`config.mk`:
```
export PLATFORM = asap7
export DESIGN_NAME = demux_1x8_tdm
export DESIGN_NICKNAME = d
export VERILOG_FILES = /design/src/rtl/demux_1x8_tdm.sv
export SDC_FILE = /design/constraint.sdc
export NUM_CORES = 1
export LEC_CHECK = 0
export ABC_AREA = 1
export BUFFER_PORTS_ARGS = -buffer_cell BUFx2_ASAP7_75t_R
export CAP_MARGIN = 10
export CORE_UTILIZATION = 60
export CORNER = TC
export DETAILED_ROUTE_END_ITERATION = 12
export PLACE_DENSITY = 0.84
export SETUP_SLACK_MARGIN = 15.0
export SLEW_MARGIN = 20
export SYNTH_ARGS = -nofsm -noshare
export SYNTH_HDL_FRONTEND = slang
export SYNTH_SLANG_ARGS = --single-unit
```
`constraint.sdc`:
```
# times in ps, capacitances in fF
create_clock -name clk -period 435 [get_ports clk]
set_clock_uncertainty 15 [all_clocks]
set_input_delay 21.75 -clock clk [delete_from_list [all_inputs] [get_ports clk]]
set_output_delay 21.75 -clock clk [all_outputs]
set_load 2 [all_outputs]
```
`src/rtl/demux_1x8_tdm.sv`:
```
// Receive end of the 8:1 TDM link: collects one slot word per enabled cycle and
// publishes whole frames on dout. Define DEMUX_SYNC_ERR_EN to enable sync_err.
module demux_1x8_tdm #(
   parameter  int SLOTS = 8,
   parameter  int WIDTH = 1,
   localparam int CW    = $clog2(SLOTS)
) (
   input  logic                   clk,
   input  logic                   rst_n,
   input  logic                   en,
   input  logic                   frame_sync,
   input  logic [WIDTH-1:0]       din,
   output logic [SLOTS*WIDTH-1:0] dout,
   output logic                   frame_valid,
   output logic                   locked,
   output logic [CW-1:0]          slot_idx,
   output logic                   sync_err
);

   typedef enum logic {
      HUNT   = 1'b0,
      LOCKED = 1'b1
   } state_t;

   localparam logic [CW-1:0] LAST_SLOT = CW'(SLOTS - 1);

   state_t                 state, state_nxt;
   logic [CW-1:0]          slot_nxt;
   logic [SLOTS*WIDTH-1:0] shadow, shadow_nxt;
   logic [SLOTS*WIDTH-1:0] dout_nxt;
   logic                   fv_nxt;
`ifdef DEMUX_SYNC_ERR_EN
   logic                   err_nxt;
   logic                   err_q;
`endif

   always_comb begin
      state_nxt  = state;
      slot_nxt   = slot_idx;
      shadow_nxt = shadow;
      dout_nxt   = dout;
      fv_nxt     = 1'b0;
`ifdef DEMUX_SYNC_ERR_EN
      err_nxt    = 1'b0;
`endif
      if (en) begin
         unique case (state)
            HUNT: begin
               if (frame_sync) begin
                  shadow_nxt[WIDTH-1:0] = din;
                  slot_nxt              = CW'(1);
                  state_nxt             = LOCKED;
               end
            end
            LOCKED: begin
               if (frame_sync) begin
                  // sync mid-frame drops the partial frame; dout is left untouched
                  shadow_nxt[WIDTH-1:0] = din;
                  slot_nxt              = CW'(1);
`ifdef DEMUX_SYNC_ERR_EN
                  err_nxt               = (slot_idx != '0);
`endif
               end else begin
                  for (int unsigned i = 0; i < SLOTS; i++) begin
                     if (slot_idx == CW'(i)) shadow_nxt[i*WIDTH +: WIDTH] = din;
                  end
                  slot_nxt = slot_idx + 1'b1;
                  if (slot_idx == LAST_SLOT) begin
                     dout_nxt = shadow_nxt;
                     fv_nxt   = 1'b1;
                  end
`ifdef DEMUX_SYNC_ERR_EN
                  err_nxt = (slot_idx == '0);
`endif
               end
            end
            default: state_nxt = HUNT;
         endcase
      end
   end

   always_ff @(posedge clk or negedge rst_n) begin
      if (!rst_n) begin
         state       <= HUNT;
         slot_idx    <= '0;
         shadow      <= '0;
         dout        <= '0;
         frame_valid <= 1'b0;
      end else begin
         state       <= state_nxt;
         slot_idx    <= slot_nxt;
         shadow      <= shadow_nxt;
         dout        <= dout_nxt;
         frame_valid <= fv_nxt;
      end
   end

`ifdef DEMUX_SYNC_ERR_EN
   always_ff @(posedge clk or negedge rst_n) begin
      if (!rst_n) err_q <= 1'b0;
      else        err_q <= err_nxt;
   end
   assign sync_err = err_q;
`else
   assign sync_err = 1'b0;
`endif

   assign locked = (state == LOCKED);

endmodule

```
==> results of run 1 <==
worst max-delay path, cell delays in order, from the launching register on:
cell and delay, ps:
DFFASRHQNx1_ASAP7_75t_R 72, INVx3_ASAP7_75t_R 14, NAND2x2_ASAP7_75t_R 28, NOR2x2_ASAP7_75t_R 42, NAND2x2_ASAP7_75t_R 67, NAND2x1_ASAP7_75t_R 22
OAI21x1_ASAP7_75t_R 11
cells by family after synthesis:
| kind of cell | Yosys count |
|---|---|
| XOR/XNOR | 1 |
| flip-flops | 20 |
| other | 2 |
| buffers and inverters | 25 |
| AO/OA/AOI/OAI | 41 |
| AND/OR/NAND/NOR | 28 |
flip-flops by register name, summed over array words and instances, names as in the netlist:
register / flops
shadow: 7
locked: 1
slot_idx: 3
frame_valid: 1
dout: 8
metal layers:
layer	part of all wire	routed length, µm
M6	0	0
M4	0.11	30
M3	0.49	134
M7	0	0
M2	0.35	94
M5	0.044	12
repair_timing:
| item | in CTS | in global routing |
|---|---|---|
| hold endpoints to repair | 32 | 0 |
| hold buffers | 8 | 0 |
| setup buffers | 0 | 0 |
power breakdown:
| group | total (mW) | internal (mW) | switching, mW |
|---|---|---|---|
| Sequential | 0.0895 | 0.0734 | 0.0161 |
| Combinational | 0.102 | 0.0426 | 0.0592 |
| Clock | 0.0256 | 0.00812 | 0.0174 |
| Total | 0.217 | 0.124 | 0.0928 |
synthesized netlist by cell type, types with 2 or more instances:
cell type                number  share of area
OA21x2_ASAP7_75t_R            6          0.036
INVx2_ASAP7_75t_R             3          0.010
NOR2x2_ASAP7_75t_R            2          0.017
AND3x1_ASAP7_75t_R            4          0.020
AO21x1_ASAP7_75t_R            4          0.020
BUFx2_ASAP7_75t_R             2         0.0085
OAI21x1_ASAP7_75t_R          12          0.081
NAND2x2_ASAP7_75t_R           5          0.042
NOR2x1_ASAP7_75t_R            4          0.020
BUFx6f_ASAP7_75t_R            2          0.017
DFFASRHQNx1_ASAP7_75t_R      20           0.44
NAND2x1_ASAP7_75t_R          10          0.051
INVx1_ASAP7_75t_R            13          0.033
AOI21x1_ASAP7_75t_R          17           0.12
per-stage QoR:
| stage | cell area (µm²) | util | std cells | power (mW) | hold slack [ps] |
|---|---|---|---|---|---|
| after floorplan | 18.0 | - | 136 | 0.176 | -14.4 |
| after global placement | 19.5 | 0.718 | 184 | 0.191 | 21.9 |
| after detailed placement | 19.5 | 0.718 | 184 | 0.193 | 21.9 |
| after CTS | 20.4 | 0.750 | 196 | 0.218 | 7.39 |
| after global routing | 20.4 | 0.750 | 196 | 0.226 | 8.19 |
| final | 20.4 | 0.750 | 196 | 0.217 | 8.65 |
layout make-up:
type	instances	area, µm²	area share
tap	38	1.11	0.0544
multi-input combinational	70	7.70	0.378
clock buffer	3	0.219	0.0107
inverter	18	0.933	0.0458
clock inverter	1	0.0729	0.00358
tie	21	0.919	0.0451
sequential	20	7.58	0.372
timing repair buffer	25	1.82	0.0895
final timing paths:
check | start | to | slack [ps] | depth (start not counted)
worst max register to register | locked | dout[2] | 137 | 6
worst min register to register | dout[7] | dout[7] | 52 | 3
min in group clk | frame_sync | locked | 9 | 4
worst min-delay path | rst_n | dout[0] | 9 | 4
max in group asynchronous | rst_n | shadow[5] | 369 | 4
worst max-delay path | locked | dout[2] | 137 | 6
==> load_flow_metrics.sql, run 1 <==
INSERT INTO impl_metrics (metric_group, metric, value, unit) VALUES
('global_routing', 'grtUsagem2', '0.158', ''),
('final_layout', 'final_net_count', '164', ''),
('sta', 'timing.setup.tns', '0', 'ps'),
('critical_path', 'critical_path_arrival', '312', 'ps'),
('critical_path', 'cp_capture_type', 'register', ''),
('floorplanning', 'chipHeight', '7.35', 'µm'),
('clock_tree', 'worstSkewPairLatency', '48', 'ps'),
('clock_tree', 'cts_buffer_depth', '2', ''),
('clock_tree', 'cts_made_buffers', '3', ''),
('logic_synthesis', 'synthesis.instances', '117', ''),
('final_layout', 'antenna-diode-count', '0', ''),
('logic_synthesis', 'yosys_most_used_dff', 'DFFASRHQNx1_ASAP7_75t_R', ''),
('sta', 'final_max_slew_viol_count', '0', ''),
('placement', 'port_buffer_count', '17', ''),
('drt', 'drc', '0', ''),
('sta', 'final_min_period_over_clock_period', '0.686', ''),
('logic_synthesis', 'synthesis.area_per_instance', '0.147', 'µm²'),
('global_routing', 'grt_usage', '0.0715', ''),
('sta', 'worst_slew_pin_slew', '112', 'ps'),
('sta', 'finalWorstSetupSlack', '137', 'ps'),
('drt', 'drt_pass1_iterations', '2', ''),
('global_routing', 'overflow', '0', ''),
('floorplanning', 'die_w', '7.35', 'µm'),
('sta', 'final_hold_viol_count', '0', ''),
('final_layout', 'final_common_cell', 'BUFx2_ASAP7_75t_R', ''),
('floorplanning', 'die_area', '54.1', 'µm²'),
('logic_synthesis', 'ys_async_sr_fraction', '1.00', ''),
('final_layout', 'n_fill_cell', '140', ''),
('floorplanning', 'initial_utilization', '0.634', ''),
('power_and_ir_drop', 'p_leak', '14.1', 'nW'),
('logic_synthesis', 'yosysSeqAreaShare', '0.441', ''),
('logic_synthesis', 'synth.cell_area', '17.2', 'µm²'),
('logic_synthesis', 'largest_family_of_logic_cells_by_synthesized_area', 'compound AO/OA/AOI/OAI gates', ''),
('global_routing', 'globalRoutem3Util', '0.141', ''),
('global_routing', 'first_global_vias', '1040', ''),
('global_routing', 'grt_use_m4', '0.0217', ''),
('global_routing', 'grt_first_pass_wirelength', '473', 'µm'),
('logic_synthesis', 'synth_fa_ha_area_frac', '0', ''),
('floorplanning', 'ios', '19', ''),
('critical_path', 'cp-start-kind', 'register', ''),
('sta', 'fmax', '3350', 'MHz'),
('drt', 'detail_route.wirelength', '271', 'µm'),
('drt', 'ant_nets', '0', ''),
('hold_path', 'hold_path_class', 'in2async', ''),
('global_routing', 'grt.busiest_layer', 'M2', ''),
('power_and_ir_drop', 'worst_ir_drop_vdd', '4.52', 'mV'),
('placement', 'dpl_worst_slack', '144', 'ps'),
('final_layout', 'most_used_cells_in_the_layout_excluding_fill_and_tap_cells', 'BUFx2_ASAP7_75t_R (28), DFFASRHQNx1_ASAP7_75t_R (20), TIEHIx1_ASAP7_75t_R (20), AOI21x1_ASAP7_75t_R (17), INVx1_ASAP7_75t_R (13)', ''),
('drt', 'routed_wire_length_per_instance', '1.38', 'µm'),
('placement', 'gp_congestion', '0.480', ''),
('clock_tree', 'h-tree-depth', '1', ''),
('logic_synthesis', 'post_synth_and_or_nand_nor_area_fraction', '0.169', ''),
('logic_synthesis', 'synth-compound-area-share', '0.269', ''),
('floorplanning', 'num_rows', '19', ''),
('sta', 'slew-limit-headroom', '0.649', ''),
('sta', 'finalCriticalPeriod', '298', 'ps'),
('drt', 'detailedRoute.firstIterationViolations', '15', ''),
('placement', 'detailed_place_hpwl', '212', 'µm'),
('run_status', 'run_status', 'finished, final reports clean', ''),
('sta', 'finalSetupViolations', '0', ''),
('clock_tree', 'clock_sinks', '20', ''),
('power_and_ir_drop', 'power_per_cell_area', '10700', 'nW/µm²'),
('final_layout', 'layout-drive-gt1-share', '0.316', ''),
('drt', 'route.detailed.vias_per_inst', '5.69', ''),
('sta', 'rsz0062_at_grt', 'false', ''),
('flow_run', 'max_cap_violations', '0', ''),
('drt', 'detailroute.via_count', '1116', ''),
('final_layout', 'area.growth.synth_to_final', '18.3', '%'),
('clock_tree', 'cts_root_buf', 'BUFx2_ASAP7_75t_R', ''),
('logic_synthesis', 'yosysWarningCount', '1', ''),
('clock_tree', 'clock_tree_from_tritoncts', 'built', ''),
('clock_tree', 'cts_resized', '0', ''),
('critical_path', 'crit_required', '449', 'ps'),
('logic_synthesis', 'synth.lib_cells_used.distinct', '27', ''),
('critical_path', 'setup.worst_path.class', 'reg2reg', ''),
('logic_synthesis', 'xor_xnor_cell_area_share_of_the_yosys_netlist', '0.00932', ''),
('clock_tree', 'cts.reportedPaths.clkPinSlew', '36', 'ps'),
('global_routing', 'grt_start_max_net_pins', '21', ''),
('logic_synthesis', 'ys_seq_elements', '20', ''),
('floorplanning', 'core_area', '27.1', 'µm²'),
('critical_path', 'critical_path.max_fanout', '15', '');
No activity file was read; power rests on OpenSTA's default activity.
==> inputs of run 2 (changes only) <==
--- a/config.mk
+++ b/config.mk
@@ -8,10 +8,10 @@
 export ABC_AREA = 1
 export BUFFER_PORTS_ARGS = -buffer_cell BUFx2_ASAP7_75t_R
 export CAP_MARGIN = 10
-export CORE_UTILIZATION = 60
+export CORE_UTILIZATION = 56
 export CORNER = TC
 export DETAILED_ROUTE_END_ITERATION = 12
-export PLACE_DENSITY = 0.84
+export PLACE_DENSITY = 0.8
 export SETUP_SLACK_MARGIN = 15.0
 export SLEW_MARGIN = 20
 export SYNTH_ARGS = -nofsm -noshare
==> constraint.sdc (replaced) <==
# times in ps, capacitances in fF
create_clock -name clk -period 310 [get_ports clk]
set_clock_uncertainty 15 [all_clocks]
set_input_delay 15.5 -clock clk [delete_from_list [all_inputs] [get_ports clk]]
set_output_delay 15.5 -clock clk [all_outputs]
set_load 2 [all_outputs]
==> run 2 against run 1 <==
Final area up 1.6%. Worst hold slack lost 1.6 ps. Fmax up 14%. Sequential share of layout area shrank 0.60 points. Sequential power is 32% higher. Register-to-register slack worse by 88 ps. Final cell count grew 2.6%. Global-route usage shrank 0.83 points. Combinational power increased by 51%. Die area increased by 5.2%. Flip-flop and latch count is the same. Critical endpoint is now dout[1]. Largest cell class unchanged.
==> load_flow_metrics.sql, run 2 (synthesis gave the netlist of run 1 again) <==
INSERT INTO impl_metrics (metric_group, metric, value, unit) VALUES
('run_status', 'run_status', 'finished, final reports clean', ''),
('floorplanning', 'chipHeight', '7.54', 'µm'),
('critical_path', 'cp_capture_type', 'register', ''),
('drt', 'drt_pass1_iterations', '3', ''),
('floorplanning', 'die_w', '7.54', 'µm'),
('drt', 'routed_wire_length_per_instance', '1.35', 'µm'),
('placement', 'port_buffer_count', '17', ''),
('sta', 'finalSetupViolations', '0', ''),
('global_routing', 'grt_usage', '0.0632', ''),
('clock_tree', 'cts_resized', '0', ''),
('final_layout', 'area.growth.synth_to_final', '20.3', '%'),
('clock_tree', 'cts_made_buffers', '3', ''),
('floorplanning', 'num_rows', '20', ''),
('final_layout', 'ff_latch_area', '7.58', 'µm²'),
('hold_path', 'hold_path_class', 'in2async', ''),
('sta', 'timing.setup.tns', '0', 'ps'),
('power_and_ir_drop', 'worst_ir_drop_vdd', '6.17', 'mV'),
('final_layout', 'final-instance-count-excl-fill', '201', ''),
('critical_path', 'path_cells', 'INVx3 -> NAND2x2 -> NOR2x2 -> NAND2x2 -> NAND2x1 -> OAI21x1', ''),
('drt', 'detailroute.via_count', '1142', ''),
('power_and_ir_drop', 'p_leak', '14.5', 'nW'),
('critical_path', 'critPathMaxStageDelay', '71', 'ps'),
('final_layout', 'multi_input_comb_area', '7.70', 'µm²'),
('placement', 'dpl_worst_slack', '54.3', 'ps'),
('final_layout', 'n_fill_cell', '150', ''),
('global_routing', 'grt_start_max_net_pins', '21', ''),
('final_layout', 'layout-drive-gt1-share', '0.329', ''),
('global_routing', 'overflow', '0', ''),
('sta', 'finalWorstSetupSlack', '48.4', 'ps'),
('power_and_ir_drop', 'report.power.total', '303', 'µW'),
('clock_tree', 'cts_root_buf', 'BUFx2_ASAP7_75t_R', ''),
('clock_tree', 'clock_sinks', '20', ''),
('final_layout', 'post-route-util', '0.696', ''),
('floorplanning', 'ios', '19', ''),
('final_layout', 'antenna-diode-count', '0', ''),
('placement', 'detailed_place_hpwl', '215', 'µm'),
('placement', 'gp_congestion', '0.482', ''),
('sta', 'final_max_slew_viol_count', '0', ''),
('clock_tree', 'hold_buffers', '8', ''),
('final_layout', 'finish.instance_area', '20.7', 'µm²'),
('floorplanning', 'initial_utilization', '0.578', ''),
('clock_tree', 'cts.reportedPaths.clkPinSlew', '31', 'ps'),
('placement', 'placed_area', '19.9', 'µm²'),
('final_layout', 'top_registers', 'dout: 8 flops, shadow: 7 flops, slot_idx: 3 flops', ''),
('flow_run', 'max_cap_violations', '0', ''),
('final_layout', 'largest_register_ff_count', '8', ''),
('drt', 'ant_nets', '0', ''),
('global_routing', 'grt_first_pass_wirelength', '477', 'µm'),
('critical_path', 'setup.worst_path.class', 'reg2reg', ''),
('final_layout', 'final_common_cell', 'BUFx2_ASAP7_75t_R', ''),
('clock_tree', 'post-cts-setup-buffer-count', '0', ''),
('floorplanning', 'core_area', '29.7', 'µm²'),
('sta', 'worst_slew_pin_slew', '104', 'ps'),
('sta', 'fmax', '3820', 'MHz'),
('final_layout', 'final_net_count', '168', ''),
('sta', 'final_min_period_over_clock_period', '0.844', ''),
('critical_path', 'critPathSlowestCell', 'DFFASRHQNx1_ASAP7_75t_R', ''),
('drt', 'wl_m3', '142', 'µm'),
('critical_path', 'cp_num_buf_inv', '1', ''),
('critical_path', 'worst_path_dominant_cell_family', 'simple AND/OR/NAND/NOR gates', ''),
('critical_path', 'worst_path_most_repeated_cell', 'NAND2x2_ASAP7_75t_R', ''),
('final_layout', 'regMostFlops', 'dout', ''),
('critical_path', 'crit_required', '320', 'ps'),
('sta', 'slew-limit-headroom', '0.675', ''),
('clock_tree', 'cts_buffer_depth', '2', ''),
('critical_path', 'critical_path_arrival', '272', 'ps'),
('drt', 'detailedRoute.firstIterationViolations', '26', ''),
('drt', 'route.detailed.vias_per_inst', '5.68', ''),
('drt', 'drc', '0', ''),
('drt', 'detail_route.wirelength', '272', 'µm'),
('final_layout', 'most_used_cells_in_the_layout_excluding_fill_and_tap_cells', 'BUFx2_ASAP7_75t_R (28), DFFASRHQNx1_ASAP7_75t_R (20), TIEHIx1_ASAP7_75t_R (20), AOI21x1_ASAP7_75t_R (17), INVx1_ASAP7_75t_R (13)', ''),
('drt', 'wirelength_m2', '100', 'µm'),
('critical_path', 'critical_path.max_fanout', '15', ''),
('placement', 'placedCellCount', '190', ''),
('power_and_ir_drop', 'power_per_cell_area', '14600', 'nW/µm²'),
('global_routing', 'first_global_vias', '1086', ''),
('clock_tree', 'clock_tree_from_tritoncts', 'built', ''),
('sta', 'final_hold_viol_count', '0', ''),
('sta', 'finalCriticalPeriod', '262', 'ps'),
('sta', 'holdWs', '7.00', 'ps'),
('clock_tree', 'h-tree-depth', '1', ''),
('floorplanning', 'die_area', '56.9', 'µm²'),
('sta', 'rsz0062_at_grt', 'false', ''),
('clock_tree', 'worstSkewPairLatency', '45', 'ps'),
('drt', 'detailroute.wirelength.m4', '21', 'µm'),
('critical_path', 'cp-start-kind', 'register', '');
-- run 2: path summary, 6_finish.rpt --
check                           start         to  slack (ps)  cells past startpoint
hold reg to reg               dout[7]    dout[7]          52                      3
setup / recovery               locked    dout[1]          48                      6
setup reg to reg               locked    dout[1]          48                      6
min in group clk           frame_sync     locked           9                      4
max in group asynchronous       rst_n  shadow[4]         248                      4
hold / removal                  rst_n    dout[6]           7                      4
-- run 2: worst min-delay path: stages --
cell	delay (ps)
BUFx2_ASAP7_75t_R	13
BUFx2_ASAP7_75t_R	16
BUFx2_ASAP7_75t_R	16
BUFx2_ASAP7_75t_R	45
-- run 2: per-layer routing --
metal / vias to the layer above / GRT usage / share of wire
M7: - / 0 / 0
M6: 0 / 0 / 0
M5: 0 / 0.0220 / 0.029
M4: 13 / 0.0201 / 0.077
M3: 53 / 0.129 / 0.52
M2: 637 / 0.138 / 0.37
M1: 439 / - / -
-- run 2: power breakdown --
group | internal [mW] | total [mW] | switching [mW] | leakage [nW]
sequential | 0.103 | 0.118 | 0.0152 | 3.41
clock | 0.0101 | 0.0310 | 0.0209 | 0.205
combinational | 0.0632 | 0.154 | 0.0904 | 10.9
total | 0.177 | 0.303 | 0.127 | 14.5
-- run 2: area by class of cell --
type / count / area share
multi-input cells: 70 / 0.372
well taps: 40 / 0.0564
repair buffers: 29 / 0.105
inverters: 18 / 0.0451
tie cells: 21 / 0.0444
flip-flops and latches: 20 / 0.366
clock buffers: 3 / 0.0106
==> inputs of run 3 (changes only) <==
==> constraint.sdc (replaced) <==
# times in ps, capacitances in fF
create_clock -name clk -period 270 [get_ports clk]
set_clock_uncertainty 15 [all_clocks]
set_input_delay 13.5 -clock clk [delete_from_list [all_inputs] [get_ports clk]]
set_output_delay 13.5 -clock clk [all_outputs]
set_load 2 [all_outputs]
==> run 3 against run 2 <==
Non-clock buffer count grew 6. Final cell count up 3.0%. Final area rose by 3.4%. Fmax up 9.8%. Largest cell class unchanged. Largest power group unchanged. Highest routed layer unchanged.
==> load_flow_metrics.sql, run 3 (synthesis gave the netlist of run 1 again) <==
INSERT INTO impl_metrics (metric_group, metric, value, unit) VALUES
('run_status', 'run_status', 'finished, final reports clean', ''),
('sta', 'final_max_slew_viol_count', '0', ''),
('sta', 'worst_slew_pin_slew', '88.0', 'ps'),
('sta', 'slew-limit-headroom', '0.725', ''),
('global_routing', 'overflow', '0', ''),
('final_layout', 'finish.instance_area', '21.4', 'µm²'),
('sta', 'rsz0062_at_grt', 'false', ''),
('floorplanning', 'ios', '19', ''),
('critical_path', 'path_cells', 'INVx3 -> NAND2x2 -> NOR2x2 -> NAND2x2 -> BUFx6f -> BUFx3 -> OAI21x1', ''),
('clock_tree', 'cts_buffer_depth', '2', ''),
('global_routing', 'grt_first_pass_wirelength', '497', 'µm'),
('floorplanning', 'num_rows', '20', ''),
('critical_path', 'worstReg2RegStart', 'locked', ''),
('clock_tree', 'cts_made_buffers', '3', ''),
('drt', 'detail_route.wirelength', '275', 'µm'),
('drt', 'drt_pass1_iterations', '4', ''),
('clock_tree', 'cts.reportedPaths.clkPinSlew', '32', 'ps'),
('floorplanning', 'core_area', '29.7', 'µm²'),
('placement', 'gp_congestion', '0.473', ''),
('sta', 'final_min_period_over_clock_period', '0.882', ''),
('critical_path', 'regToRegSetupSlack', '32', 'ps'),
('critical_path', 'cp-start-kind', 'register', ''),
('drt', 'detailroute.via_count', '1149', ''),
('critical_path', 'critPathSlowestCell', 'DFFASRHQNx1_ASAP7_75t_R', ''),
('critical_path', 'critical_path_arrival', '251', 'ps'),
('sta', 'fmax', '4200', 'MHz'),
('floorplanning', 'die_area', '56.9', 'µm²'),
('drt', 'routed_wire_length_per_instance', '1.33', 'µm'),
('flow_run', 'max_cap_violations', '0', ''),
('power_and_ir_drop', 'p_leak', '16.4', 'nW'),
('placement', 'detailed_place_hpwl', '206', 'µm'),
('critical_path', 'worst_path_dominant_cell_family', 'flip-flops', ''),
('critical_path', 'crit_required', '283', 'ps'),
('final_layout', 'ff_latch_area', '7.58', 'µm²'),
('final_layout', 'post-route-util', '0.719', ''),
('global_routing', 'grt_start_max_net_pins', '21', ''),
('clock_tree', 'worstSkewPairLatency', '45', 'ps'),
('sta', 'finalSetupViolations', '0', ''),
('sta', 'finalWorstSetupSlack', '31.9', 'ps'),
('global_routing', 'first_global_vias', '1133', ''),
('placement', 'port_buffer_count', '17', ''),
('drt', 'detailedRoute.firstIterationViolations', '20', ''),
('final_layout', 'antenna-diode-count', '0', ''),
('floorplanning', 'initial_utilization', '0.578', ''),
('global_routing', 'grt_usage', '0.0666', ''),
('final_layout', 'final_net_count', '174', ''),
('sta', 'final_hold_viol_count', '0', ''),
('drt', 'ant_nets', '0', ''),
('critical_path', 'cp_num_buf_inv', '3', ''),
('final_layout', 'regMostFlops', 'dout', ''),
('critical_path', 'path_depth', '7', ''),
('sta', 'finalCriticalPeriod', '238', 'ps'),
('final_layout', 'top_registers', 'dout: 8 flops, shadow: 7 flops, slot_idx: 3 flops', ''),
('final_layout', 'largest_register_ff_count', '8', ''),
('final_layout', 'area.growth.synth_to_final', '24.3', '%'),
('final_layout', 'multi_input_comb_area', '7.70', 'µm²'),
('final_layout', 'most_used_cells_in_the_layout_excluding_fill_and_tap_cells', 'BUFx2_ASAP7_75t_R (28), DFFASRHQNx1_ASAP7_75t_R (20), TIEHIx1_ASAP7_75t_R (20), AOI21x1_ASAP7_75t_R (17), INVx1_ASAP7_75t_R (13)', ''),
('critical_path', 'r2r.worst_path.cells', '7', ''),
('final_layout', 'n_fill_cell', '164', ''),
('clock_tree', 'cts_root_buf', 'BUFx2_ASAP7_75t_R', ''),
('drt', 'route.detailed.vias_per_inst', '5.55', ''),
('clock_tree', 'h-tree-depth', '1', ''),
('critical_path', 'setup.worst_path.class', 'reg2reg', ''),
('hold_path', 'hold_path_class', 'in2async', ''),
('critical_path', 'worst_path_most_repeated_cell', 'NAND2x2_ASAP7_75t_R', ''),
('sta', 'timing.setup.tns', '0', 'ps'),
('drt', 'drc', '0', ''),
('placement', 'placed_area', '19.9', 'µm²'),
('final_layout', 'final_common_cell', 'BUFx2_ASAP7_75t_R', ''),
('critical_path', 'critPathMaxStageDelay', '74', 'ps'),
('power_and_ir_drop', 'worst_ir_drop_vdd', '7.86', 'mV'),
('floorplanning', 'chipHeight', '7.54', 'µm'),
('critical_path', 'cp_capture_type', 'register', ''),
('clock_tree', 'clock_tree_from_tritoncts', 'built', ''),
('power_and_ir_drop', 'power_per_cell_area', '16300', 'nW/µm²'),
('clock_tree', 'clock_sinks', '20', ''),
('floorplanning', 'die_w', '7.54', 'µm'),
('critical_path', 'reg2reg_end', 'dout[5]', ''),
('final_layout', 'layout-drive-gt1-share', '0.353', ''),
('placement', 'dpl_worst_slack', '13.6', 'ps'),
('power_and_ir_drop', 'report.power.total', '349', 'µW'),
('critical_path', 'critical_path.max_fanout', '9', '');
## run 3: timing repair
action	in CTS	in global routing
hold buffers	8	0
hold endpoints to repair	32	0
gates resized for setup	0	0
setup endpoints to repair	4	0
setup buffers	6	0
## run 3: where the power goes
part,internal [mW],leakage [nW],switching (mW)
registers,0.118,3.41,0.0174
logic,0.0731,12.8,0.103
clock network,0.0116,0.205,0.0247
total,0.203,16.4,0.146
## run 3: area by class of cell
type,instances,share of cell area
Multi-Input combinational cell,70,0.360
Sequential cell,20,0.354
Timing Repair Buffer,35,0.134
Tap cell,40,0.0545
Inverter,18,0.0436
Tie cell,21,0.0429
Clock buffer,3,0.0102
## run 3: layer usage
metal / up-vias / wire length (µm) / track usage
M2: 628 / 95 / 0.141
M3: 57 / 145 / 0.140
M6: 0 / 0 / 0
M4: 13 / 24 / 0.0187
M5: 0 / 9 / 0.0242
M7: - / 0 / 0
M1: 451 / - / -
## run 3: worst max path at each step
stage / end / slack (ps) / start
2_1_floorplan: dout[5] / 33 / locked
3_3_place_gp: dout[3] / 17 / locked
3_5_place_dp: dout[2] / 14 / locked
4_1_cts: dout[5] / 33 / slot_idx[2]
5_1_grt: dout[5] / 25 / locked
6_report: dout[5] / 32 / locked
## run 3: tightest hold or removal path: cells and delay by family
family | cells | cell delay, ps
buffers and inverters | 4 | 88
## run 3: stage by stage
step | cells | hold slack [ps]
after detailed placement | 190 | 13.8
after floorplan | 136 | -22.7
after global placement | 190 | 13.5
after CTS | 207 | 2.44
final | 207 | 2.66
after global routing | 207 | 2.24
